The PDK used here is ASAP7 with modified .lib files: the timing, capacitance and power values were changed, while the .lef, .gds and wire RC files are unchanged. All results below are for the modified .lib, and differ from what the original PDK gives.

**config.mk**
```make
export PLATFORM = asap7
export DESIGN_NAME = display_tx_fifo_flat
export DESIGN_NICKNAME = d
export VERILOG_FILES = /design/src/rtl/display_pkg.sv /design/src/rtl/display_tx_fifo_if.sv /design/src/rtl/char_fifo_mem.sv /design/src/rtl/display_tx_fifo.sv /design/src/flat_wrapper.sv
export SDC_FILE = /design/constraint.sdc
export NUM_CORES = 1
export LEC_CHECK = 0
export ABC_CLOCK_PERIOD_IN_PS = 340
export BC_NLDM_LIB_FILES = /design/modified/asap7sc7p5t_AO_RVT_FF_nldm_211120.lib /design/modified/asap7sc7p5t_INVBUF_RVT_FF_nldm_220122.lib /design/modified/asap7sc7p5t_OA_RVT_FF_nldm_211120.lib /design/modified/asap7sc7p5t_SIMPLE_RVT_FF_nldm_211120.lib /design/modified/asap7sc7p5t_SEQ_RVT_FF_nldm_220123.lib
export BUFFER_PORTS_ARGS = -buffer_cell BUFx2_ASAP7_75t_R
export CORE_MARGIN = 1.5
export CORE_UTILIZATION = 55
export CORNER = BC
export DETAILED_ROUTE_END_ITERATION = 6
export MAX_ROUTING_LAYER = M5
export PLACE_DENSITY = 0.78
export SYNTH_ARGS = -nofsm -noshare
export SYNTH_HDL_FRONTEND = slang
export SYNTH_SLANG_ARGS = --single-unit
```
**constraint.sdc**
```tcl
# times in ps, capacitances in fF
create_clock -name sys_clock -period 340 [get_ports sys_clock]
set_input_delay 34 -clock sys_clock [delete_from_list [all_inputs] [get_ports sys_clock]]
set_output_delay 34 -clock sys_clock [all_outputs]
set_load 10 [all_outputs]
```
**src/rtl/display_pkg.sv**
```systemverilog
// Shared character constants and the push-path case folding helper for the display TX path.
package display_pkg;

  localparam int DISP_CHAR_W = 7;

  typedef logic [DISP_CHAR_W-1:0] disp_char_t;

  localparam disp_char_t CHAR_CR    = 7'h0D;
  localparam disp_char_t CHAR_SPACE = 7'h20;
  localparam disp_char_t CHAR_LC_A  = 7'h61;
  localparam disp_char_t CHAR_LC_Z  = 7'h7A;

  // The display font is 6-bit, so lowercase would render as punctuation without folding.
  function automatic disp_char_t fold_case(input disp_char_t c, input bit en);
    if (en && (c >= CHAR_LC_A) && (c <= CHAR_LC_Z)) begin
      return c - CHAR_SPACE;
    end
    return c;
  endfunction

endpackage

```
**src/rtl/display_tx_fifo_if.sv**
```systemverilog
// CPU write / display TX handshake bundle; slave is the FIFO, master is the driver side.
interface display_tx_fifo_if;

  logic       flush;
  logic       wr_stb;
  logic [7:0] wr_data;
  logic       cpu_busy;
  logic       overflow;
  logic       disp_ready;
  logic       disp_w_en;
  logic       disp_address;
  logic [7:0] disp_din;

  modport slave (
    input  flush, wr_stb, wr_data, disp_ready,
    output cpu_busy, overflow, disp_w_en, disp_address, disp_din
  );

  modport master (
    output flush, wr_stb, wr_data, disp_ready,
    input  cpu_busy, overflow, disp_w_en, disp_address, disp_din
  );

endinterface

```
**src/rtl/char_fifo_mem.sv**
```systemverilog
// DEPTH x 7 simple dual-port character store: synchronous write, asynchronous read.
module char_fifo_mem
  import display_pkg::*;
#(
  parameter int DEPTH  = 16,
  parameter int ADDR_W = 4
) (
  input  logic              clk,
  input  logic              we,
  input  logic [ADDR_W-1:0] waddr,
  input  disp_char_t        wdata,
  input  logic [ADDR_W-1:0] raddr,
  output disp_char_t        rdata
);

  disp_char_t mem [DEPTH];

  always_ff @(posedge clk) begin
    if (we) begin
      mem[waddr] <= wdata;
    end
  end

  assign rdata = mem[raddr];

endmodule

```
**src/rtl/display_tx_fifo.sv**
```systemverilog
// CPU->display character FIFO with registered head output; PB7 busy = full, sticky overflow.
// Define DISPLAY_FIFO_UPCASE_EN to fold a-z to A-Z on push.
module display_tx_fifo
  import display_pkg::*;
#(
  parameter int DEPTH  = 16,
  parameter int ADDR_W = 4
) (
  input  logic               sys_clock,
  input  logic               reset_n,
  input  logic               pixel_clken,
  input  logic               cpu_clken,
  display_tx_fifo_if.slave   bus
);

`ifdef DISPLAY_FIFO_UPCASE_EN
  localparam bit UPCASE_EN = 1'b1;
`else
  localparam bit UPCASE_EN = 1'b0;
`endif

  localparam logic [ADDR_W:0] CNT_FULL = (ADDR_W+1)'(DEPTH);

  logic [ADDR_W-1:0] wr_ptr;
  logic [ADDR_W-1:0] rd_ptr;
  logic [ADDR_W-1:0] rd_ptr_nxt;
  logic [ADDR_W:0]   count;
  logic [ADDR_W:0]   count_nxt;
  logic              full;
  logic              wr_attempt;
  logic              push;
  logic              pop;
  logic              out_vld;
  logic              out_vld_nxt;
  logic              busy_q;
  logic              ovf_q;
  disp_char_t        push_char;
  disp_char_t        head_char;
  disp_char_t        out_char;
  disp_char_t        out_char_nxt;
  logic              unused_msb;

  assign unused_msb = bus.wr_data[7];

  assign full       = (count == CNT_FULL);
  assign wr_attempt = cpu_clken & bus.wr_stb;
  assign push       = wr_attempt & ~full;
  // Same qualifier the display uses to sample its TX input.
  assign pop        = pixel_clken & cpu_clken & bus.disp_ready & out_vld;
  assign push_char  = fold_case(bus.wr_data[DISP_CHAR_W-1:0], UPCASE_EN);
  assign rd_ptr_nxt = pop ? rd_ptr + ADDR_W'(1) : rd_ptr;

  char_fifo_mem #(
    .DEPTH  (DEPTH),
    .ADDR_W (ADDR_W)
  ) u_mem (
    .clk   (sys_clock),
    .we    (push & ~bus.flush),
    .waddr (wr_ptr),
    .wdata (push_char),
    .raddr (rd_ptr_nxt),
    .rdata (head_char)
  );

  always_comb begin
    count_nxt = count;
    case ({push, pop})
      2'b10:   count_nxt = count + (ADDR_W+1)'(1);
      2'b01:   count_nxt = count - (ADDR_W+1)'(1);
      default: count_nxt = count;
    endcase
  end

  // A push landing in the slot that becomes the head is not yet in memory: bypass it.
  always_comb begin
    out_vld_nxt  = (count_nxt != '0);
    out_char_nxt = '0;
    if (out_vld_nxt) begin
      out_char_nxt = (push && (rd_ptr_nxt == wr_ptr)) ? push_char : head_char;
    end
  end

  always_ff @(posedge sys_clock or negedge reset_n) begin
    if (!reset_n) begin
      wr_ptr   <= '0;
      rd_ptr   <= '0;
      count    <= '0;
      out_vld  <= 1'b0;
      out_char <= '0;
      busy_q   <= 1'b0;
      ovf_q    <= 1'b0;
    end else if (bus.flush) begin
      wr_ptr   <= '0;
      rd_ptr   <= '0;
      count    <= '0;
      out_vld  <= 1'b0;
      out_char <= '0;
      busy_q   <= 1'b0;
      ovf_q    <= 1'b0;
    end else begin
      if (push) begin
        wr_ptr <= wr_ptr + ADDR_W'(1);
      end
      rd_ptr   <= rd_ptr_nxt;
      count    <= count_nxt;
      out_vld  <= out_vld_nxt;
      out_char <= out_char_nxt;
      busy_q   <= (count_nxt == CNT_FULL);
      if (wr_attempt && full) begin
        ovf_q <= 1'b1;
      end
    end
  end

  assign bus.cpu_busy     = busy_q;
  assign bus.overflow     = ovf_q;
  assign bus.disp_w_en    = out_vld;
  assign bus.disp_address = 1'b0;
  assign bus.disp_din     = {1'b0, out_char};

endmodule

```
**src/flat_wrapper.sv**
```systemverilog
// flat-port wrapper written by rule: the top's interface ports become plain ports
module display_tx_fifo_flat import display_pkg::*;
#(
  parameter int DEPTH  = 16,
  parameter int ADDR_W = 4
)
  (sys_clock, reset_n, pixel_clken, cpu_clken, bus_flush, bus_wr_stb, bus_wr_data, bus_disp_ready, bus_cpu_busy, bus_overflow, bus_disp_w_en, bus_disp_address, bus_disp_din);
  display_tx_fifo_if bus_i ();
  input  logic sys_clock;
  input  logic reset_n;
  input  logic pixel_clken;
  input  logic cpu_clken;
  input wire logic [$bits(bus_i.flush)-1:0] bus_flush;
  input wire logic [$bits(bus_i.wr_stb)-1:0] bus_wr_stb;
  input wire logic [$bits(bus_i.wr_data)-1:0] bus_wr_data;
  input wire logic [$bits(bus_i.disp_ready)-1:0] bus_disp_ready;
  output wire logic [$bits(bus_i.cpu_busy)-1:0] bus_cpu_busy;
  output wire logic [$bits(bus_i.overflow)-1:0] bus_overflow;
  output wire logic [$bits(bus_i.disp_w_en)-1:0] bus_disp_w_en;
  output wire logic [$bits(bus_i.disp_address)-1:0] bus_disp_address;
  output wire logic [$bits(bus_i.disp_din)-1:0] bus_disp_din;
  assign bus_i.flush = bus_flush;
  assign bus_i.wr_stb = bus_wr_stb;
  assign bus_i.wr_data = bus_wr_data;
  assign bus_i.disp_ready = bus_disp_ready;
  assign bus_cpu_busy = bus_i.cpu_busy;
  assign bus_overflow = bus_i.overflow;
  assign bus_disp_w_en = bus_i.disp_w_en;
  assign bus_disp_address = bus_i.disp_address;
  assign bus_disp_din = bus_i.disp_din;
  display_tx_fifo #(.DEPTH(DEPTH), .ADDR_W(ADDR_W)) u_core (.sys_clock(sys_clock), .reset_n(reset_n), .pixel_clken(pixel_clken), .cpu_clken(cpu_clken), .bus(bus_i));
endmodule
```
**asap7_excerpts/config.mk**
```make
# Excerpt of asap7/config.mk
# A value set with ?= is a default, which the design's own settings replace.
export DONT_USE_CELLS          = *x1p*_ASAP7* *xp*_ASAP7*
export DONT_USE_CELLS          += SDF* ICG*
export MIN_ROUTING_LAYER       ?= M2
export MIN_CLK_ROUTING_LAYER   ?= M4
export MAX_ROUTING_LAYER       ?= M7
```
**asap7_excerpts/tech.lef**
```lef
# Excerpt of asap7/lef/asap7_tech_1x_201209.lef
LAYER M2
  TYPE ROUTING ;
  DIRECTION HORIZONTAL ;
  WIDTH 0.018 ;
  PITCH 0.045 0.036 ;
END M2
LAYER M3
  TYPE ROUTING ;
  DIRECTION VERTICAL ;
  PITCH 0.036 ;
  WIDTH 0.018 ;
END M3
LAYER M4
  TYPE ROUTING ;
  DIRECTION HORIZONTAL ;
  PITCH 0.048 ;
  WIDTH 0.024 ;
END M4
LAYER M5
  TYPE ROUTING ;
  DIRECTION VERTICAL ;
  PITCH 0.048 ;
  WIDTH 0.024 ;
END M5
LAYER M6
  TYPE ROUTING ;
  DIRECTION HORIZONTAL ;
  PITCH 0.064 ;
  WIDTH 0.032 ;
END M6
LAYER M7
  TYPE ROUTING ;
  DIRECTION VERTICAL ;
  PITCH 0.064 ;
  WIDTH 0.032 ;
  TYPE ROUTING ;
  DIRECTION VERTICAL ;
END M7
# Excerpt of asap7/lef/asap7sc7p5t_28_R_1x_220121a.lef
SITE asap7sc7p5t
  CLASS CORE ;
  SIZE 0.054 BY 0.270 ;
END asap7sc7p5t
```
**asap7_excerpts/setRC.tcl**
```tcl
# Excerpt of asap7/setRC.tcl
# Resistance in kohm and capacitance in fF, per um of wire. Final timing uses extracted values instead.
set_layer_rc -layer M2 -resistance 4.62311E-02 -capacitance 1.84542E-01
set_layer_rc -layer M3 -resistance 3.63251E-02 -capacitance 1.53955E-01
set_layer_rc -layer M4 -resistance 2.03083E-02 -capacitance 1.89434E-01
set_layer_rc -layer M5 -resistance 1.93005E-02 -capacitance 1.71593E-01
set_layer_rc -layer M6 -resistance 1.18619E-02 -capacitance 1.76146E-01
set_layer_rc -layer M7 -resistance 1.25311E-02 -capacitance 1.47030E-01
set_wire_rc -signal -resistance 3.23151E-02 -capacitance 1.73323E-01
set_wire_rc -clock -resistance 5.13971E-02 -capacitance 1.44549E-01
```
**asap7_excerpts/modified/cells.lib**
```liberty
/* modified .lib: these are not the original PDK's values */
/* An excerpt, not the whole library; the values are the modified ones that the flow read. Cells:
   for some kinds of gate, the type with the most total area after synthesis of run 1. Some cells of
   the worst setup path after layout of run 1 are included. Some of that path's arcs have their
   delay table, with only the index points near the path's slews and loads. Where several tables fit
   an arc's edges, the slowest sets its delay; tables that set no delay on this path are left out.
   The other tables are samples, cut to their first index points. Units and nominal conditions, the
   same in each file, are given once. Everything else is left out. */
/* /design/modified/asap7sc7p5t_AO_RVT_FF_nldm_211120.lib (modified) */
library (asap7sc7p5t_AO_RVT_FF_nldm_211120) {
  delay_model : table_lookup;
  capacitive_load_unit (1,ff);
  leakage_power_unit : "1pW";
  time_unit : "1ps";
  voltage_unit : "1V";
  nom_voltage : 0.77;
  lu_table_template (delay_template_7x7_x1) {
    variable_1 : input_net_transition;
    variable_2 : total_output_net_capacitance;
  }
  cell (AO21x1_ASAP7_75t_R) {
    area : 0.08748;
    leakage_power () {
      value : 106.62;
    }
    pin (Y) {
      direction : output;
      function : "(A1 * A2) + (B)";
      timing () {
        related_pin : "A2";
        timing_sense : positive_unate;
        timing_type : combinational;
        cell_rise (delay_template_7x7_x1) {
          index_1 ("5, 10, 20, 40");
          index_2 ("1.44, 2.88");
          values ( \
            "12.1685, 15.5441", \
            "13.3134, 16.6924", \
            "15.1609, 18.5636", \
            "17.3903, 20.8438" \
          );
        }
      }
    }
    pin (A1) {
      direction : input;
      capacitance : 0.582808;
    }
    pin (A2) {
      direction : input;
      capacitance : 0.596123;
    }
    pin (B) {
      direction : input;
      capacitance : 0.596395;
    }
  }
}
/* /design/modified/asap7sc7p5t_INVBUF_RVT_FF_nldm_220122.lib (modified) */
library (asap7sc7p5t_INVBUF_RVT_FF_nldm_211120) {
  lu_table_template (delay_template_7x7_x1) {
    variable_1 : input_net_transition;
    variable_2 : total_output_net_capacitance;
  }
  cell (BUFx2_ASAP7_75t_R) {
    area : 0.0729;
    leakage_power () {
      value : 207.009;
    }
    pin (Y) {
      direction : output;
      function : "A";
      timing () {
        related_pin : "A";
        timing_sense : positive_unate;
        timing_type : combinational;
        cell_rise (delay_template_7x7_x1) {
          index_1 ("5, 10, 20");
          index_2 ("1.44, 2.88");
          values ( \
            "13.0897, 15.4487", \
            "14.6625, 17.0155", \
            "17.4499, 19.7882" \
          );
        }
      }
    }
    pin (A) {
      direction : input;
      capacitance : 0.513567;
    }
  }
  cell (INVx1_ASAP7_75t_R) {
    area : 0.04374;
    leakage_power () {
      value : 65.2324;
    }
    pin (Y) {
      direction : output;
      function : "!A";
      timing () {
        related_pin : "A";
        timing_sense : negative_unate;
        timing_type : combinational;
        cell_fall (delay_template_7x7_x1) {
          index_1 ("20, 40, 80");
          index_2 ("1.44, 2.88, 5.76");
          values ( \
            "10.3634, 14.6461, 21.6742", \
            "13.277, 19.0682, 27.7949", \
            "16.8555, 24.5014, 36.3394" \
          );
        }
      }
    }
    pin (A) {
      direction : input;
      capacitance : 0.717902;
    }
  }
}
/* /design/modified/asap7sc7p5t_OA_RVT_FF_nldm_211120.lib (modified) */
library (asap7sc7p5t_OA_RVT_FF_nldm_211120) {
  lu_table_template (delay_template_7x7_x1) {
    variable_1 : input_net_transition;
    variable_2 : total_output_net_capacitance;
  }
  power_lut_template (power_template_7x7_x1) {
    variable_1 : input_transition_time;
    variable_2 : total_output_net_capacitance;
  }
  cell (OA21x2_ASAP7_75t_R) {
    area : 0.10206;
    leakage_power () {
      value : 188.245;
    }
    pin (Y) {
      direction : output;
      function : "(A1 * B) + (A2 * B)";
      internal_power () {
        related_pin : "B";
        when : "(!A1 * A2)";
        rise_power (power_template_7x7_x1) {
          index_1 ("5, 10");
          index_2 ("1.44, 2.88, 5.76");
          values ( \
            "0.181302, 0.189692, 0.199042", \
            "0.176375, 0.184209, 0.194055" \
          );
        }
      }
    }
    pin (A1) {
      direction : input;
      capacitance : 0.810048;
    }
    pin (A2) {
      direction : input;
      capacitance : 0.849522;
    }
    pin (B) {
      direction : input;
      capacitance : 0.833581;
    }
  }
  cell (OA31x2_ASAP7_75t_R) {
    area : 0.2187;
    pin (Y) {
      direction : output;
      function : "(A1 * B1) + (A2 * B1) + (A3 * B1)";
      timing () {
        related_pin : "B1";
        timing_sense : positive_unate;
        timing_type : combinational;
        when : "(A1 * A2 * !A3)";
        cell_fall (delay_template_7x7_x1) {
          index_1 ("10, 20, 40");
          index_2 ("1.44, 2.88, 5.76");
          values ( \
            "21.0955, 23.8404, 28.2691", \
            "24.5038, 27.2315, 31.6616", \
            "30.8998, 33.7059, 38.1623" \
          );
        }
      }
    }
    pin (A1) {
      direction : input;
      capacitance : 1.27969;
    }
    pin (A2) {
      direction : input;
      capacitance : 1.28533;
    }
    pin (A3) {
      direction : input;
      capacitance : 1.51788;
    }
    pin (B1) {
      direction : input;
      capacitance : 0.728575;
    }
  }
}
/* /design/modified/asap7sc7p5t_SIMPLE_RVT_FF_nldm_211120.lib (modified) */
library (asap7sc7p5t_SIMPLE_RVT_FF_nldm_250407) {
  lu_table_template (delay_template_7x7) {
    variable_1 : input_net_transition;
    variable_2 : total_output_net_capacitance;
  }
  power_lut_template (power_template_7x7) {
    variable_1 : input_transition_time;
    variable_2 : total_output_net_capacitance;
  }
  cell (AND2x2_ASAP7_75t_R) {
    area : 0.08748;
    cell_leakage_power : 216.593;
    leakage_power () {
      value : 216.593;
    }
    pin (Y) {
      direction : output;
      function : "(A * B)";
    }
    pin (A) {
      direction : input;
      capacitance : 0.678632;
    }
    pin (B) {
      direction : input;
      capacitance : 0.692413;
    }
  }
  cell (AND4x2_ASAP7_75t_R) {
    area : 0.11664;
    pin (Y) {
      direction : output;
      function : "(A * B * C * D)";
      timing () {
        related_pin : "A";
        timing_sense : positive_unate;
        timing_type : combinational;
        cell_rise (delay_template_7x7) {
          index_1 ("40, 80, 160");
          index_2 ("2.88, 5.76, 11.52");
          values ( \
            "34.7391, 39.9362, 48.6519", \
            "41.335, 46.5322, 55.4048", \
            "50.9367, 56.1779, 64.9683" \
          );
        }
      }
    }
    pin (A) {
      direction : input;
      capacitance : 0.788218;
    }
    pin (B) {
      direction : input;
      capacitance : 0.73637;
    }
    pin (C) {
      direction : input;
      capacitance : 0.73364;
    }
    pin (D) {
      direction : input;
      capacitance : 0.754918;
    }
  }
  cell (FAx1_ASAP7_75t_R) {
    area : 0.20412;
    cell_leakage_power : 223.962;
    leakage_power () {
      value : 223.962;
    }
    pin (CON) {
      direction : output;
      function : "(!A * !B) + (!A * !CI) + (!B * !CI)";
      timing () {
        related_pin : "CI";
        timing_sense : negative_unate;
        timing_type : combinational;
        when : "(A * !B)";
        cell_fall (delay_template_7x7) {
          index_1 ("10, 20, 40");
          index_2 ("1.44, 2.88, 5.76");
          values ( \
            "13.9522, 19.332, 29.9352", \
            "16.6553, 22.0497, 32.6884", \
            "21.081, 27.4216, 38.2322" \
          );
        }
      }
    }
    pin (SN) {
      direction : output;
      function : "(A * B * !CI) + (A * !B * CI) + (!A * B * CI) + (!A * !B * !CI)";
    }
    pin (A) {
      direction : input;
      capacitance : 2.41107;
    }
    pin (B) {
      direction : input;
      capacitance : 2.64554;
    }
    pin (CI) {
      direction : input;
      capacitance : 1.94852;
    }
  }
  cell (NAND2x1_ASAP7_75t_R) {
    area : 0.08748;
    cell_leakage_power : 149.697;
    leakage_power () {
      value : 149.697;
    }
    pin (Y) {
      direction : output;
      function : "(!A) + (!B)";
      timing () {
        related_pin : "A";
        timing_sense : negative_unate;
        timing_type : combinational;
        cell_rise (delay_template_7x7) {
          index_1 ("5, 10");
          index_2 ("0.72, 1.44, 2.88");
          values ( \
            "5.11826, 6.43975, 9.00854", \
            "6.20003, 7.52941, 10.1157" \
          );
        }
      }
      internal_power () {
        related_pin : "B";
        rise_power (power_template_7x7) {
          index_1 ("5, 10, 20");
          index_2 ("0.72, 1.44");
          values ( \
            "0.3341, 0.365279", \
            "0.304719, 0.33177", \
            "0.294332, 0.310515" \
          );
        }
      }
    }
    pin (A) {
      direction : input;
      capacitance : 1.04661;
    }
    pin (B) {
      direction : input;
      capacitance : 1.04813;
    }
  }
  cell (NOR2x1_ASAP7_75t_R) {
    area : 0.08748;
    cell_leakage_power : 75.6903;
    leakage_power () {
      value : 75.6903;
    }
    pin (Y) {
      direction : output;
      function : "(!A * !B)";
      timing () {
        related_pin : "A";
        timing_sense : negative_unate;
        timing_type : combinational;
        cell_rise (delay_template_7x7) {
          index_1 ("20, 40, 80");
          index_2 ("1.44, 2.88, 5.76");
          values ( \
            "12.1577, 16.3737, 23.9309", \
            "14.861, 19.9051, 28.5093", \
            "18.3561, 24.7691, 35.2433" \
          );
        }
      }
    }
    pin (A) {
      direction : input;
      capacitance : 1.06765;
    }
    pin (B) {
      direction : input;
      capacitance : 1.08211;
    }
  }
  cell (OR2x2_ASAP7_75t_R) {
    area : 0.08748;
    cell_leakage_power : 261.658;
    leakage_power () {
      value : 261.658;
    }
    pin (Y) {
      direction : output;
      function : "(A) + (B)";
    }
    pin (A) {
      direction : input;
      capacitance : 0.643013;
    }
    pin (B) {
      direction : input;
      capacitance : 0.640687;
    }
  }
  cell (OR4x1_ASAP7_75t_R) {
    area : 0.10206;
    pin (Y) {
      direction : output;
      function : "(A) + (B) + (C) + (D)";
      timing () {
        related_pin : "C";
        timing_sense : positive_unate;
        timing_type : combinational;
        cell_fall (delay_template_7x7) {
          index_1 ("10, 20, 40");
          index_2 ("2.88, 5.76");
          values ( \
            "30.8045, 38.093", \
            "32.4271, 39.7181", \
            "35.3182, 42.6868" \
          );
        }
      }
    }
    pin (A) {
      direction : input;
      capacitance : 0.735762;
    }
    pin (B) {
      direction : input;
      capacitance : 0.687282;
    }
    pin (C) {
      direction : input;
      capacitance : 0.685814;
    }
    pin (D) {
      direction : input;
      capacitance : 0.706096;
    }
  }
  cell (TIEHIx1_ASAP7_75t_R) {
    area : 0.04374;
    cell_leakage_power : 1.08106;
    leakage_power () {
      value : 1.08106;
    }
    pin (H) {
      direction : output;
      function : "1";
    }
  }
  cell (XNOR2x2_ASAP7_75t_R) {
    area : 0.16038;
    cell_leakage_power : 331.885;
    leakage_power () {
      value : 331.885;
    }
    pin (Y) {
      direction : output;
      function : "(A * B) + (!A * !B)";
      timing () {
        related_pin : "A";
        timing_sense : non_unate;
        timing_type : combinational;
        cell_rise (delay_template_7x7) {
          index_1 ("5, 10");
          index_2 ("1.44, 2.88");
          values ( \
            "12.6485, 14.0316", \
            "13.3533, 14.7397" \
          );
        }
      }
    }
    pin (A) {
      direction : input;
      capacitance : 1.48267;
    }
    pin (B) {
      direction : input;
      capacitance : 1.38965;
    }
  }
}
/* /design/modified/asap7sc7p5t_SEQ_RVT_FF_nldm_220123.lib (modified) */
library (asap7sc7p5t_SEQ_RVT_FF_nldm_220123) {
  lu_table_template (delay_template_7x7) {
    variable_1 : input_net_transition;
    variable_2 : total_output_net_capacitance;
  }
  power_lut_template (passive_power_template_7x1) {
    variable_1 : input_transition_time;
  }
  cell (DFFASRHQNx1_ASAP7_75t_R) {
    area : 0.37908;
    pin (QN) {
      direction : output;
      function : "IQN";
      timing () {
        related_pin : "CLK";
        timing_sense : non_unate;
        timing_type : rising_edge;
        cell_rise (delay_template_7x7) {
          index_1 ("10, 20, 40");
          index_2 ("5.76, 11.52");
          values ( \
            "57.5094, 74.0094", \
            "60.2201, 76.7139", \
            "64.1477, 80.6348" \
          );
        }
      }
    }
    pin (CLK) {
      direction : input;
      capacitance : 0.69435;
    }
    pin (D) {
      direction : input;
      capacitance : 0.860332;
    }
    pin (RESETN) {
      direction : input;
      capacitance : 1.10801;
    }
    pin (SETN) {
      direction : input;
      capacitance : 1.60695;
    }
    ff (IQN,IQNN) {
      clear : "!SETN";
      clocked_on : "CLK";
      next_state : "!D";
      preset : "!RESETN";
    }
  }
  cell (DFFHQNx1_ASAP7_75t_R) {
    area : 0.2916;
    leakage_power () {
      value : 360.168;
    }
    pin (QN) {
      direction : output;
      function : "IQN";
    }
    pin (CLK) {
      direction : input;
      capacitance : 0.720374;
      internal_power () {
        when : "(!D * !QN)";
        fall_power (passive_power_template_7x1) {
          index_1 ("5, 10");
          values ( \
            "0.613148, 0.608199" \
          );
        }
      }
    }
    pin (D) {
      direction : input;
      capacitance : 0.857463;
    }
    ff (IQN,IQNN) {
      clocked_on : "CLK";
      next_state : "!D";
    }
  }
}
```
The following results are with the modified .lib, not the original.
-- Cells and area after synthesis of run 1, for the excerpt's cell types
- instances and area (cell type ; count ; area (µm²)):
    DFFHQNx1 ; 112 ; 32.659
    OA21x2 ; 92 ; 9.390
    DFFASRHQNx1 ; 23 ; 8.719
    NAND2x1 ; 92 ; 8.048
    AO21x1 ; 73 ; 6.386
    NOR2x1 ; 66 ; 5.774
    BUFx2 ; 49 ; 3.572
    AND2x2 ; 33 ; 2.887
    OA31x2 ; 11 ; 2.406
    INVx1 ; 42 ; 1.837
    OR2x2 ; 19 ; 1.662
    OR4x1 ; 16 ; 1.633
    XNOR2x2 ; 8 ; 1.283
    FAx1 ; 1 ; 0.204
    AND4x2 ; 1 ; 0.117
    TIEHIx1 ; 1 ; 0.044
    types not in the excerpt (27) ; 177 ; 20.631
    all cells ; 816 ; 107.250

-- Worst setup path after layout of run 1, arc by arc
Loads are pin plus wire capacitance. Wire resistance can move a delay away from a plain table lookup.
- path type: reg2reg
- launch clock arrival: 61.0 ps
- arc by arc (cell type ; arc ; edge in and out ; input wire delay (ps) ; input slew (ps) ; load (fF) ; arc delay (ps) ; arrival at the output (ps)):
    DFFASRHQNx1 ; CLK->QN ; rise->rise ; 0.0 ; 12.9 ; 6.03 ; 58.7 ; 119.7
    AND4x2 ; A->Y ; rise->rise ; 0.4 ; 46.4 ; 2.95 ; 35.8 ; 155.9
    AO21x1 ; A2->Y ; rise->rise ; 0.4 ; 17.0 ; 1.46 ; 14.6 ; 170.9
    AND2x2 ; B->Y ; rise->rise ; 0.0 ; 10.2 ; 2.92 ; 18.0 ; 189.0
    FAx1 ; CI->CON ; rise->fall ; 0.2 ; 12.9 ; 3.89 ; 23.8 ; 212.9
    NOR2x1 ; A->Y ; fall->rise ; 0.2 ; 42.9 ; 1.79 ; 16.3 ; 229.4
    INVx1 ; A->Y ; rise->fall ; 0.1 ; 22.3 ; 1.71 ; 11.4 ; 240.9
    OA31x2 ; A3->Y ; fall->fall ; 0.2 ; 14.4 ; 0.55 ; 17.8 ; 259.0
    AO221x1 ; B2->Y ; fall->fall ; 0.0 ; 7.7 ; 1.57 ; 19.2 ; 278.2
    OR4x1 ; C->Y ; fall->fall ; 0.1 ; 10.9 ; 5.04 ; 35.9 ; 314.2
    OA211x2 ; B->Y ; fall->fall ; 0.9 ; 30.6 ; 1.08 ; 33.9 ; 349.1
    OA31x2 ; B1->Y ; fall->fall ; 0.1 ; 12.7 ; 0.93 ; 21.0 ; 370.2
- arrival: 370.3 ps
- data required time: 395.9 ps
- slack: 25.6 ps

The following results are with the modified .lib, not the original.
==> PnR_summary.wiki, run 1 <==
{| class="wikitable"
! Metric !! Value
|-
| Number of instances resized during post-cts repair || 0
|-
| Launch instance of the worst register-to-register path || u_core.count[3]$_DFF_PN0_
|-
| Post-Synthesis Mean Instance Area || between 0.1 and 0.15 um^2
|-
| Number of violations reported at the end of detailed-routing iteration 0 || roughly 240
|-
| Yosys warning count || 1
|-
| Clock buffers created by TritonCTS || 17
|-
| Maximum count of clock buffers along a single path || 2
|-
| Iteration count of the initial detailed-routing pass || 4
|-
| DIE WIDTH || 17.0 um
|-
| Startpoint type of the worst setup path || flop
|-
| Clock period minus final worst setup slack || about 310 ps
|-
| Final wirelength || between 2000 and 2500 um
|-
| Critical Path End Type || flop
|-
| Launch point of the worst hold path || bus_wr_data[6]
|-
| Outcome || finished, final reports clean
|-
| Slack of the worst reg-to-reg path || roughly 26 ps
|-
| Post-synth top flop || DFFHQNx1
|-
| Final count of hold timing violations || 0
|-
| Core outline area || around 190 um^2
|-
| Count of unique library cells instantiated by Yosys || 43
|-
| Data required time at the worst endpoint || roughly 400 ps
|-
| Net count, final || ~840
|-
| Top-Level Pins || 27
|-
| Most frequent cells in the layout || 112 x DFFHQNx1, 92 x NAND2x1, 92 x OA21x2
|-
| Flops & latches, synth || around 140
|-
| CTS tree || done
|-
| Clock latency on the worst-skew pair || 62 ps
|-
| Tcrit/Tclk final || 0.925
|-
| Antenna diodes || 0
|-
| Worst endpoint data arrival time || roughly 370 ps
|-
| Total via count after detailed routing || approximately 7,300
|-
| Post-detailed-route wirelength per cell || 2.29 um
|-
| Pins Over Slew Limit || 0
|-
| Clock root buffer || BUFx4
|-
| Areal power density over the cells || around 13,000 nW/um^2
|-
| Number of buffers added on ports || 23
|-
| First-pass GRT wire length || approximately 3400 um
|-
| Reg-to-reg endpoint || u_core.out_char[3]$_DFF_PN0_
|-
| Accumulated negative setup slack || 0 ps
|-
| Initial Util || 0.559
|-
| Maximum clock frequency || approximately 3.2 GHz
|-
| Vertical extent of the die || between 15 and 20 um
|-
| Path type of the worst min-delay path || in -> reg
|-
| Synthesized instance count || about 800
|-
| Vias in the first global route || a little under 7,000
|-
| Synthesized cell area || 107 um^2
|-
| Worst hold path depth || 2
|-
| Post-synthesis sequential area ratio || 0.386
|-
| Fraction of layout instances using a drive strength above 1 || 0.320
|-
| Share of synthesized registers carrying an async set or reset || 0.170
|-
| Largest net degree at the start of global routing || 33
|-
| Worst IR drop on VDD || 6210 uV
|-
| Least-Margin Pin Slew || about 110 ps
|-
| Row cnt || 51
|-
| Sinks on Clock Net || roughly 140
|-
| Total overflow reported by the global router || 0
|-
| Total global routing track utilization || 0.119
|-
| Most common library cell in the layout ignoring fill and taps || DFFHQNx1
|-
| RSZ-0062 raised after global routing || false
|-
| Final worst hold slack || approximately 7.1 ps
|-
| Max transition margin || 0.645
|-
| End of the worst hold path || u_core.u_mem.mem[10][6]$_DFFE_PP_
|-
| Worst-path maximum fanout || 6
|-
| Final setup violation count || 0
|-
| Detailed-placement wirelength estimate || around 1500 um
|-
| Critical path type || reg -> reg
|-
| Largest clock skew in the final design || 4.17 ps
|-
| DRC violation count after routing || 0
|-
| Worst-path clk slew || about 13 ps
|-
| Path depth of the worst reg2reg path || 11
|-
| DRT antenna net count || 0
|-
| Full die area || 288 um^2
|-
| Area overhead of the layout relative to synthesis || 5.08%
|-
| Via-to-Cell Ratio || between 7 and 8
|-
| Final weighted congestion in routability-driven placement || 0.683
|-
| Maxcap violations || 0
|-
| Reported leakage power || 144 nW
|-
| Level count of the clock H-tree || 4
|}
## what timing repair did
| action | in CTS | in global routing |
|---|---|---|
| hold buffers | 3 | 0 |
| setup buffers | 0 | 0 |
| setup endpoints to repair | 0 | 0 |
| endpoints found under the hold margin | 23 | 0 |
## final cells by class
| cell class | count | area, um^2 |
|---|---|---|
| clock buffers | 17 | 3.37 |
| clock inverters | 15 | 1.24 |
| fillers | 934 | 79.1 |
| inverters | 45 | 2.04 |
| multi-input cells | 558 | 57.4 |
| flip-flops and latches | 135 | 41.4 |
| well taps | 102 | 2.97 |
| tie cells | 25 | 1.09 |
| repair buffers | 40 | 3.18 |
## cells by family after synthesis
group | after synthesis | share of synthesized area
AOI/OAI and AO/OA | 261 | 0.279
DFF | 135 | 0.386
xor gates and xnor gates | 10 | 0.0151
other | 2 | 0.000816
buffers and inverters | 121 | 0.0779
adders and majority gates | 1 | 0.00190
and+or+nand+nor | 286 | 0.239
## cell usage after synthesis, types with 2 or more instances
master       number  share of area
OR4x1            16          0.015
INVx3             2         0.0014
AND2x2           33          0.027
DFFASRHQNx1      23          0.081
OAI21x1          12          0.013
OR2x2            19          0.015
AND4x1           15          0.014
BUFx3            20          0.016
DFFHQNx1        112           0.30
XNOR2x2           8          0.012
AOI211x1          7          0.011
OA211x2          21          0.023
OR3x1            12         0.0098
OA222x2           4         0.0065
AO221x1          27          0.037
INVx1            42          0.017
OA21x2           92          0.088
BUFx2            49          0.033
AOI21x1           6         0.0065
NOR2x1           66          0.054
AND3x1           29          0.024
AO21x1           73          0.060
OA31x2           11          0.022
OA22x2            3         0.0041
BUFx4f            5         0.0054
NAND2x1          92          0.075
## state kept, by name (all words and copies together), names as in the netlist
register,cells
u_core.bus.disp_w_en,1
u_core.u_mem.mem,112
u_core.wr_ptr,4
u_core.rd_ptr,4
u_core.bus.cpu_busy,1
u_core.count,5
u_core.out_char,7
u_core.bus.overflow,1
## through the flow
stage	utilization	total power [mW]	setup slack [ps]	std cells	instance area, um^2
final	0.587	1.51	25.6	937	113
after CTS	0.587	1.51	28.7	937	113
after floorplan	-	0.798	36.7	839	108
after global placement	0.562	0.822	31.9	902	108
after global routing	0.587	1.54	21.0	937	113
after detailed placement	0.562	0.825	28.3	902	108
## metal layers
metal,global-route usage,wire length (um),up-vias
M6,-,0,0
M3,0.197,1110,408
M1,-,-,2808
M5,0.0187,42,0
M7,-,0,-
M4,0.0197,192,40
M2,0.208,798,4001
## how the worst max path moves through the flow
stage                                    to                            from  slack, ps
2_1_floorplan  u_core.out_char[2]$_DFF_PN0_  u_core.bus.disp_w_en$_DFF_PN0_         37
3_3_place_gp   u_core.out_char[3]$_DFF_PN0_                       cpu_clken         32
3_5_place_dp   u_core.out_char[3]$_DFF_PN0_                       cpu_clken         28
4_1_cts        u_core.out_char[3]$_DFF_PN0_       u_core.count[3]$_DFF_PN0_         29
5_1_grt        u_core.out_char[2]$_DFF_PN0_       u_core.count[3]$_DFF_PN0_         21
6_report       u_core.out_char[3]$_DFF_PN0_       u_core.count[3]$_DFF_PN0_         26
## power by group
part,leakage (nW),total [mW],internal [mW],switching (mW)
combinational,94.5,0.257,0.117,0.140
clock,8.96,0.693,0.397,0.296
sequential,40.6,0.556,0.522,0.0340
total,144,1.51,1.04,0.470
## critical path, stage by stage, from the launching register on
cell         delay (ps)
DFFASRHQNx1          59
AND4x2               36
AO21x1               15
AND2x2               18
FAx1                 24
NOR2x1               16
INVx1                11
OA31x2               18
AO221x1              19
OR4x1                36
OA211x2              34
OA31x2               21
(Power assumes the default switching activity.)
==> run 2: changes to the inputs <==
--- a/config.mk
+++ b/config.mk
@@ -13,7 +13,9 @@
 export CORNER = BC
 export DETAILED_ROUTE_END_ITERATION = 6
 export MAX_ROUTING_LAYER = M5
-export PLACE_DENSITY = 0.78
+export PLACE_DENSITY = 0.71
 export SYNTH_ARGS = -nofsm -noshare
 export SYNTH_HDL_FRONTEND = slang
+export SYNTH_HIERARCHICAL = 1
+export SYNTH_MINIMUM_KEEP_SIZE = 0
 export SYNTH_SLANG_ARGS = --single-unit
The following results are with the modified .lib, not the original.
==> PnR_summary.wiki, run 2 <==
{| class="wikitable"
! Metric !! Value
|-
| Clock root buffer || BUFx4
|-
| Most common library cell in the layout ignoring fill and taps || NAND2x1
|-
| DRC violation count after routing || 0 (unchanged)
|-
| Clk pwr share || 0.489 (+0.029)
|-
| Synthesized instance count || 807 (-1.1%)
|-
| Reported leakage power || 149 nW (+3.5%)
|-
| Most flops, register || u_core/u_mem/mem
|-
| Accumulated negative setup slack || 0 ps (unchanged)
|-
| Critical path type || reg -> reg
|-
| Leading cell type by number of instances after synthesis || NAND2x1
|-
| Final wirelength || 1870 um (-13%)
|-
| Top-Level Pins || 27 (unchanged)
|-
| Sinks on Clock Net || 135 (unchanged)
|-
| Worst-path maximum fanout || 35 (+29)
|-
| Psw || 506 uW (+7.6%)
|-
| Most frequent cells in the layout || 149 x NAND2x1, 112 x DFFHQNx1, 100 x OA21x2
|-
| Filler cell count || 987 (+5.7%)
|-
| CTS tree || done
|-
| Post-synth top flop || DFFHQNx1
|-
| Count of unique library cells instantiated by Yosys || 48 (+12%)
|-
| Area used by multi-input combinational logic || 53.3 um^2 (-7.2%)
|-
| Number of buffers added on ports || 23 (unchanged)
|-
| Total overflow reported by the global router || 0 (unchanged)
|-
| Final weighted congestion in routability-driven placement || 0.645 (-5.6%)
|-
| Final count of hold timing violations || 0 (unchanged)
|-
| Vias in the first global route || 6,180 (-8.8%)
|-
| Flop pwr share || 0.344 (-0.025)
|-
| Clock latency on the worst-skew pair || 63 ps (+2 ps)
|-
| Registers with the most flip-flops || u_core/u_mem/mem: 112 flops, u_core/out_char: 7 flops, u_core/count: 5 flops
|-
| Internal cell power || 1.10 mW (+6.1%)
|-
| Full die area || 286 um^2 (-0.53%)
|-
| Net count, final || 836 (-0.24%)
|-
| Routed wire length on M3 || 898 um (-19%)
|-
| Leading post-synthesis cells by cell area || DFFHQNx1 31%, NAND2x1 12%, OA21x2 9.6%
|-
| Data required time at the worst endpoint || 395 ps (about the same)
|-
| Area share of the leading cell type in the synthesized netlist || 0.306 (+0.00196)
|-
| Worst IR drop on VDD || 5010 uV (-19%)
|-
| Postcts setup bufs || 0 (unchanged)
|-
| Logic gate share of total power || 0.167 (-0.004)
|-
| DR WL M4 || 121 um (-37%)
|-
| Path type of the worst min-delay path || in -> reg
|-
| Maximum clock frequency || 3.16 GHz (-0.73%)
|-
| Busiest metal layer after global routing || M2
|-
| Via-to-Cell Ratio || 7.26 (-6.3%)
|-
| Number of flip-flops under the largest register name || 112 (unchanged)
|-
| Largest clock skew in the final design || 5.32 ps (+1.15 ps)
|-
| Post-Synthesis Mean Instance Area || 0.132 um^2 (+0.47%)
|-
| M2 Routed Length || 820 um (+2.8%)
|-
| Post-layout instance count excluding filler cells || 935 (-0.21%)
|-
| Flops & latches, synth || 135 (unchanged)
|-
| Area overhead of the layout relative to synthesis || 5.56%
|-
| Maximum count of clock buffers along a single path || 2 (unchanged)
|-
| Vertical extent of the die || 16.9 um (-0.27%)
|-
| Final setup violation count || 0 (unchanged)
|-
| Yosys warning count || 34 (+33)
|-
| Level count of the clock H-tree || 4 (unchanged)
|-
| Fraction of layout instances using a drive strength above 1 || 0.382 (+0.0620)
|-
| Critical Path End Type || flop
|-
| Max transition margin || 0.661 (+0.0167)
|-
| RSZ-0062 raised after global routing || false
|-
| Worst endpoint data arrival time || 371 ps (about the same)
|-
| First-pass GRT wire length || 3010 um (-11%)
|-
| Detailed-placement wirelength estimate || 1280 um (-13%)
|-
| Maxcap violations || 0 (unchanged)
|-
| Post-detailed-route wirelength per cell || 2.00 um (-13%)
|-
| Least-Margin Pin Slew || 108 ps (-5.35 ps)
|-
| Core outline area || 191 um^2 (-0.39%)
|-
| M2 Resource Use GR || 0.197 (-0.0104)
|-
| DIE WIDTH || 16.9 um (-0.27%)
|-
| Total via count after detailed routing || 6,787 (-6.5%)
|-
| Switching Share || 0.315 (+0.00308)
|-
| Most area-hungry cell type in the Yosys netlist || DFFHQNx1
|-
| Initial Util || 0.558 (-0.00141)
|-
| Clock period minus final worst setup slack || 317 ps (+2.31 ps)
|-
| DRT antenna net count || 0 (unchanged)
|-
| M4 capacity usage during global routing || 0.0182 (-0.00157)
|-
| M3 Use GR || 0.159 (-0.0382)
|-
| Tcrit/Tclk final || 0.931 (+0.00680)
|-
| Number of violations reported at the end of detailed-routing iteration 0 || 169 (-30%)
|-
| Clock buffers created by TritonCTS || 17 (unchanged)
|-
| Pins Over Slew Limit || 0 (unchanged)
|-
| Iteration count of the initial detailed-routing pass || 4 (unchanged)
|-
| Total global routing track utilization || 0.105 (-0.0139)
|-
| Outcome || finished, final reports clean
|-
| Row cnt || 51 (unchanged)
|-
| Areal power density over the cells || 14,300 nW/um^2 (+6.7%)
|-
| Post-synthesis sequential area ratio || 0.388 (+0.00248)
|-
| Startpoint type of the worst setup path || flop
|-
| FF/Latch Area || 41.4 um^2 (unchanged)
|-
| Worst-path clk slew || 15 ps (+2 ps)
|-
| Largest net degree at the start of global routing || 36 (+9.1%)
|-
| Post-Place Cells || 896 (-0.67%)
|-
| Antenna diodes || 0 (unchanged)
|-
| Synthesized cell area || 107 um^2 (-0.64%)
|-
| Most frequent cells after synthesis || 149 x NAND2x1, 112 x DFFHQNx1, 100 x OA21x2
|-
| Share of synthesized registers carrying an async set or reset || 0.170 (unchanged)
|}
==> run 2: cell count changes after synthesis, sizes merged, moves of 10 or more <==
cell / change
AND3: -11
AND4: -10
AO21: -40
AO221: -27
INV: +43
NAND2: +57
NOR2: -29
OA211: +42
OA33: +14
OR2: -12
==> run 2: layer usage <==
| metal | share of wire | vias up |
|---|---|---|
| M7 | 0 | - |
| M6 | 0 | 0 |
| M5 | 0.017 | 0 |
| M4 | 0.065 | 27 |
| M3 | 0.48 | 296 |
| M2 | 0.44 | 3744 |
| M1 | - | 2720 |
==> run 2: kinds of logic (layout without fill, tap and decap cells) <==
| family | after synthesis | after routing | synth area share |
|---|---|---|---|
| compound gates | 229 | 229 | 0.238 |
| xor+xnor | 8 | 8 | 0.0122 |
| fa+ha+maj | 1 | 1 | 0.00192 |
| buf+inv | 157 | 160 | 0.111 |
| flops | 135 | 135 | 0.388 |
| other cells | 2 | 25 | 0.000821 |
| simple gates | 275 | 275 | 0.248 |
==> run 2: cell type report <==
class	count	area share
inverters	88	0.0369
tie cells	25	0.00972
clock buffers	18	0.0328
multi-input cells	513	0.474
clock inverters	14	0.0236
flip-flops and latches	135	0.368
well taps	102	0.0264
repair buffers	40	0.0288
==> run 2: timing repair <==
item                      in CTS  in global routing
hold endpoints to repair      27                  0
hold buffers                   7                  0
resized for setup              0                  0
==> run 2: worst max-delay path, cell delays in order (launching register included) <==
cell and delay [ps]:
DFFASRHQNx1 50, INVx1 20, AND4x1 40, XNOR2x2 27
BUFx6f 25, OA211x2 38, OA33x2 34, AND2x4 15
OA21x2 12, OA211x2 23
==> run 2: power by group through the flow <==
stage | Clock, mW | Sequential, mW | Combinational [mW]
floorplan | 0 | 0.564 | 0.245
global placement | 0 | 0.568 | 0.262
detailed placement | 0 | 0.568 | 0.264
CTS | 0.791 | 0.553 | 0.267
global route | 0.810 | 0.554 | 0.278
finish | 0.785 | 0.553 | 0.267
==> run 2: final timing paths <==
| check | depth (start not counted) | slack (ps) | startpoint | end |
|---|---|---|---|---|
| min in group asynchronous | 3 | 8 | reset_n | u_core/count[3]$_DFF_PN0_ |
| min reg2reg | 2 | 43 | u_core/u_mem/mem[13][1]$_DFFE_PP_ | u_core/u_mem/mem[13][1]$_DFFE_PP_ |
| max reg2reg | 9 | 23 | u_core/rd_ptr[0]$_DFF_PN0_ | u_core/out_char[4]$_DFF_PN0_ |
| max in group asynchronous | 4 | 277 | reset_n | u_core/out_char[6]$_DFF_PN0_ |
| min | 2 | 5 | bus_wr_data[4] | u_core/u_mem/mem[11][4]$_DFFE_PP_ |
| max | 9 | 23 | u_core/rd_ptr[0]$_DFF_PN0_ | u_core/out_char[4]$_DFF_PN0_ |
==> run 2: through the flow <==
| stage | util | area (um^2) | worst slack (ps) | hold WS (ps) | total power, mW |
|---|---|---|---|---|---|
| finish | 0.589 | 112 | 23.3 | 5.26 | 1.61 |
| global placement | 0.553 | 106 | 36.3 | 42.8 | 0.829 |
| detailed placement | 0.553 | 106 | 34.4 | 42.7 | 0.832 |
| floorplan | - | 108 | 20.5 | 17.1 | 0.808 |
| global route | 0.589 | 112 | 24.6 | 2.95 | 1.64 |
| CTS | 0.589 | 112 | 32.8 | 4.12 | 1.61 |
==> run 3: changes to the inputs <==
--- a/config.mk
+++ b/config.mk
@@ -5,7 +5,6 @@
 export SDC_FILE = /design/constraint.sdc
 export NUM_CORES = 1
 export LEC_CHECK = 0
-export ABC_CLOCK_PERIOD_IN_PS = 340
 export BC_NLDM_LIB_FILES = /design/modified/asap7sc7p5t_AO_RVT_FF_nldm_211120.lib /design/modified/asap7sc7p5t_INVBUF_RVT_FF_nldm_220122.lib /design/modified/asap7sc7p5t_OA_RVT_FF_nldm_211120.lib /design/modified/asap7sc7p5t_SIMPLE_RVT_FF_nldm_211120.lib /design/modified/asap7sc7p5t_SEQ_RVT_FF_nldm_220123.lib
 export BUFFER_PORTS_ARGS = -buffer_cell BUFx2_ASAP7_75t_R
 export CORE_MARGIN = 1.5
@@ -16,6 +15,4 @@
 export PLACE_DENSITY = 0.71
 export SYNTH_ARGS = -nofsm -noshare
 export SYNTH_HDL_FRONTEND = slang
-export SYNTH_HIERARCHICAL = 1
-export SYNTH_MINIMUM_KEEP_SIZE = 0
 export SYNTH_SLANG_ARGS = --single-unit
The following results are with the modified .lib, not the original.
==> PnR_summary.wiki, run 3 (synthesis gave the netlist of run 1 again) <==
{| class="wikitable"
! Metric !! Value
|-
| Outcome || finished, final reports clean
|-
| Logic gate share of total power || 0.159 (-0.008)
|-
| Net count, final || 838 (+0.24%)
|-
| Cell area after layout || 114 um^2 (+1.0%)
|-
| Maximum clock frequency || 3.24 GHz (+2.7%)
|-
| Areal power density over the cells || 14,200 nW/um^2 (-0.47%)
|-
| Total global routing track utilization || 0.123 (+0.0179)
|-
| Final setup violation count || 0 (unchanged)
|-
| Antenna diodes || 0 (unchanged)
|-
| Registers with the most flip-flops || u_core.u_mem.mem: 112 flops, u_core.out_char: 7 flops, u_core.count: 5 flops
|-
| Psw || 474 uW (-6.2%)
|-
| Post-detailed-route wirelength per cell || 2.39 um (+19%)
|-
| Number of flip-flops under the largest register name || 112 (unchanged)
|-
| Postcts setup bufs || 0 (unchanged)
|-
| Detailed-placement wirelength estimate || 1520 um (+19%)
|-
| Top cell by count, worst path || OA31x2
|-
| Most common library cell in the layout ignoring fill and taps || DFFHQNx1
|-
| Largest net degree at the start of global routing || 33 (-8.3%)
|-
| Vias in the first global route || 6,742 (+9.1%)
|-
| Data required time at the worst endpoint || 396 ps (about the same)
|-
| Crit path largest cell delay || 54 ps (+4 ps)
|-
| Clock latency on the worst-skew pair || 62 ps (about the same)
|-
| Clock root buffer || BUFx4
|-
| DRT antenna net count || 0 (unchanged)
|-
| Final wirelength || 2230 um (+19%)
|-
| Worst-path clk slew || 13 ps (-2 ps)
|-
| Level count of the clock H-tree || 4 (unchanged)
|-
| Via-to-Cell Ratio || 7.84 (+8.0%)
|-
| First-pass GRT wire length || 3450 um (+15%)
|-
| Post-Place Cells || 902 (+0.67%)
|-
| Flop pwr share || 0.344 (about the same)
|-
| Series of cell instances along the critical path || AND4x2, AO21x1, AND2x2, FAx1, NOR2x1, INVx1, OA31x2, AO221x1, OR4x1, OA211x2, OA31x2
|-
| Most frequent cells in the layout || 112 x DFFHQNx1, 92 x NAND2x1, 92 x OA21x2
|-
| DIE WIDTH || 17.0 um (+0.27%)
|-
| Tcrit/Tclk final || 0.907 (-0.0243)
|-
| Final weighted congestion in routability-driven placement || 0.716 (+11%)
|-
| DR WL M4 || 170 um (+40%)
|-
| Top sig layer || M5
|-
| Most flops, register || u_core.u_mem.mem
|-
| Largest clock skew in the final design || 3.52 ps (-1.80 ps)
|-
| Worst IR drop on VDD || 5890 uV (+18%)
|-
| Critical Path End Type || flop
|-
| Placed cell areas || 108 um^2 (+2.1%)
|-
| Final worst-path setup slack || 31.6 ps (+8.28 ps)
|-
| Accumulated negative setup slack || 0 ps (unchanged)
|-
| Initial Util || 0.559 (+0.00141)
|-
| Total via count after detailed routing || 7,328 (+8.0%)
|-
| Filler cell count || 976 (-1.1%)
|-
| Setup Slack @ Placement || 27.3 ps (-7.08 ps)
|-
| Total overflow reported by the global router || 0 (unchanged)
|-
| Fraction of layout instances using a drive strength above 1 || 0.322 (-0.0600)
|-
| Number of instances resized during post-cts repair || 0 (unchanged)
|-
| Internal cell power || 1.14 mW (+3.6%)
|-
| Area overhead of the layout relative to synthesis || 5.93%
|-
| Slowest library cell on the worst path || DFFASRHQNx1
|-
| Number of buffers added on ports || 23 (unchanged)
|-
| Least-Margin Pin Slew || 120 ps (+12.1 ps)
|-
| Final count of hold timing violations || 0 (unchanged)
|-
| Pins Over Slew Limit || 0 (unchanged)
|-
| Maximum count of clock buffers along a single path || 2 (unchanged)
|-
| Startpoint type of the worst setup path || flop
|-
| Worst-path maximum fanout || 6 (-83%)
|-
| Sinks on Clock Net || 135 (unchanged)
|-
| Clock buffers created by TritonCTS || 17 (unchanged)
|-
| RSZ-0062 raised after global routing || false
|-
| Clk pwr share || 0.496 (+0.007)
|-
| Clock period minus final worst setup slack || 308 ps (-8.28 ps)
|-
| Slack of the worst reg-to-reg path || 32 ps (+8 ps)
|-
| Post-layout instance count excluding filler cells || 935 (unchanged)
|-
| Routed wire length on M3 || 1150 um (+28%)
|-
| DRC violation count after routing || 0 (unchanged)
|-
| Max transition margin || 0.623 (-0.0380)
|-
| Reported leakage power || 146 nW (-2.0%)
|-
| Vertical extent of the die || 17.0 um (+0.27%)
|-
| Row cnt || 51 (unchanged)
|-
| Iteration count of the initial detailed-routing pass || 4 (unchanged)
|-
| CTS tree || done
|-
| Top-Level Pins || 27 (unchanged)
|-
| Switching Share || 0.294 (-0.0210)
|-
| Worst endpoint data arrival time || 364 ps (-7 ps)
|-
| M2 Routed Length || 876 um (+6.8%)
|-
| Full die area || 288 um^2 (+0.53%)
|-
| Critical path type || reg -> reg
|-
| Maxcap violations || 0 (unchanged)
|-
| Hold buffers post-CTS || 3 (-4)
|-
| Path type of the worst min-delay path || in -> reg
|-
| Number of violations reported at the end of detailed-routing iteration 0 || 179 (+5.9%)
|-
| Core outline area || 192 um^2 (+0.39%)
|}
## run 3: changes by cell type in the layout (fill, tap and decap cells not counted), moves of 16 or more
cell     before  now
NAND2x1     149   92
OA211x2      63   21
AO21x1       33   73
INVx1        82   43
NOR2x1       37   66
AO221x1       0   27
AND3x1       12   29
AND2x2       17   33
## run 3: worst paths after layout
kind / from / endpoint / cells past startpoint
worst max-delay path: u_core.count[0]$_DFF_PN0_ / u_core.out_char[3]$_DFF_PN0_ / 11
worst min-delay path: bus_wr_data[6] / u_core.u_mem.mem[10][6]$_DFFE_PP_ / 2
worst max register to register: u_core.count[0]$_DFF_PN0_ / u_core.out_char[3]$_DFF_PN0_ / 11
worst min register to register: u_core.u_mem.mem[13][5]$_DFFE_PP_ / u_core.u_mem.mem[13][5]$_DFFE_PP_ / 2
max in group asynchronous: reset_n / u_core.out_char[3]$_DFF_PN0_ / 4
min in group asynchronous: reset_n / u_core.out_char[5]$_DFF_PN0_ / 3
## run 3: per-layer routing
metal  global-route usage  vias to the layer above
M1                      -                     2805
M6                      -                        0
M2                  0.222                     4108
M7                      -                        -
M5                 0.0195                        0
M4                 0.0195                       40
M3                  0.199                      375
## run 3: cell type report
type,instances,area (um^2),area share
flip-flops and latches,135,41.4,0.364
clock buffers,20,4.30,0.0379
tie cells,25,1.09,0.00963
repair buffers,40,3.18,0.0280
clock inverters,10,1.21,0.0107
multi-input cells,558,57.4,0.506
inverters,45,2.04,0.0180
well taps,102,2.97,0.0262
## run 3: metrics by stage
step | power, mW | util | hold WS, ps
global placement | 0.822 | 0.562 | 42.1
detailed placement | 0.826 | 0.562 | 42.1
CTS | 1.62 | 0.592 | 4.71
global route | 1.65 | 0.592 | 3.31
finish | 1.61 | 0.592 | 6.43
floorplan | 0.798 | - | 17.1
## run 3: worst max-delay path: cells and delay by family (launching register included)
kind | cells | cell delay (ps)
AO/OA/AOI/OAI | 5 | 107
flip-flops | 1 | 54
AND/OR/NAND/NOR | 4 | 103
adder cells (fa/ha/maj) | 1 | 25
buffers and inverters | 1 | 11
## run 3: power groups by stage
stage | combinational (mW) | sequential [mW] | clock (mW)
2_1_floorplan | 0.231 | 0.567 | 0
3_3_place_gp | 0.252 | 0.571 | 0
3_5_place_dp | 0.255 | 0.571 | 0
4_1_cts | 0.256 | 0.556 | 0.803
5_1_grt | 0.266 | 0.557 | 0.824
6_report | 0.257 | 0.556 | 0.801
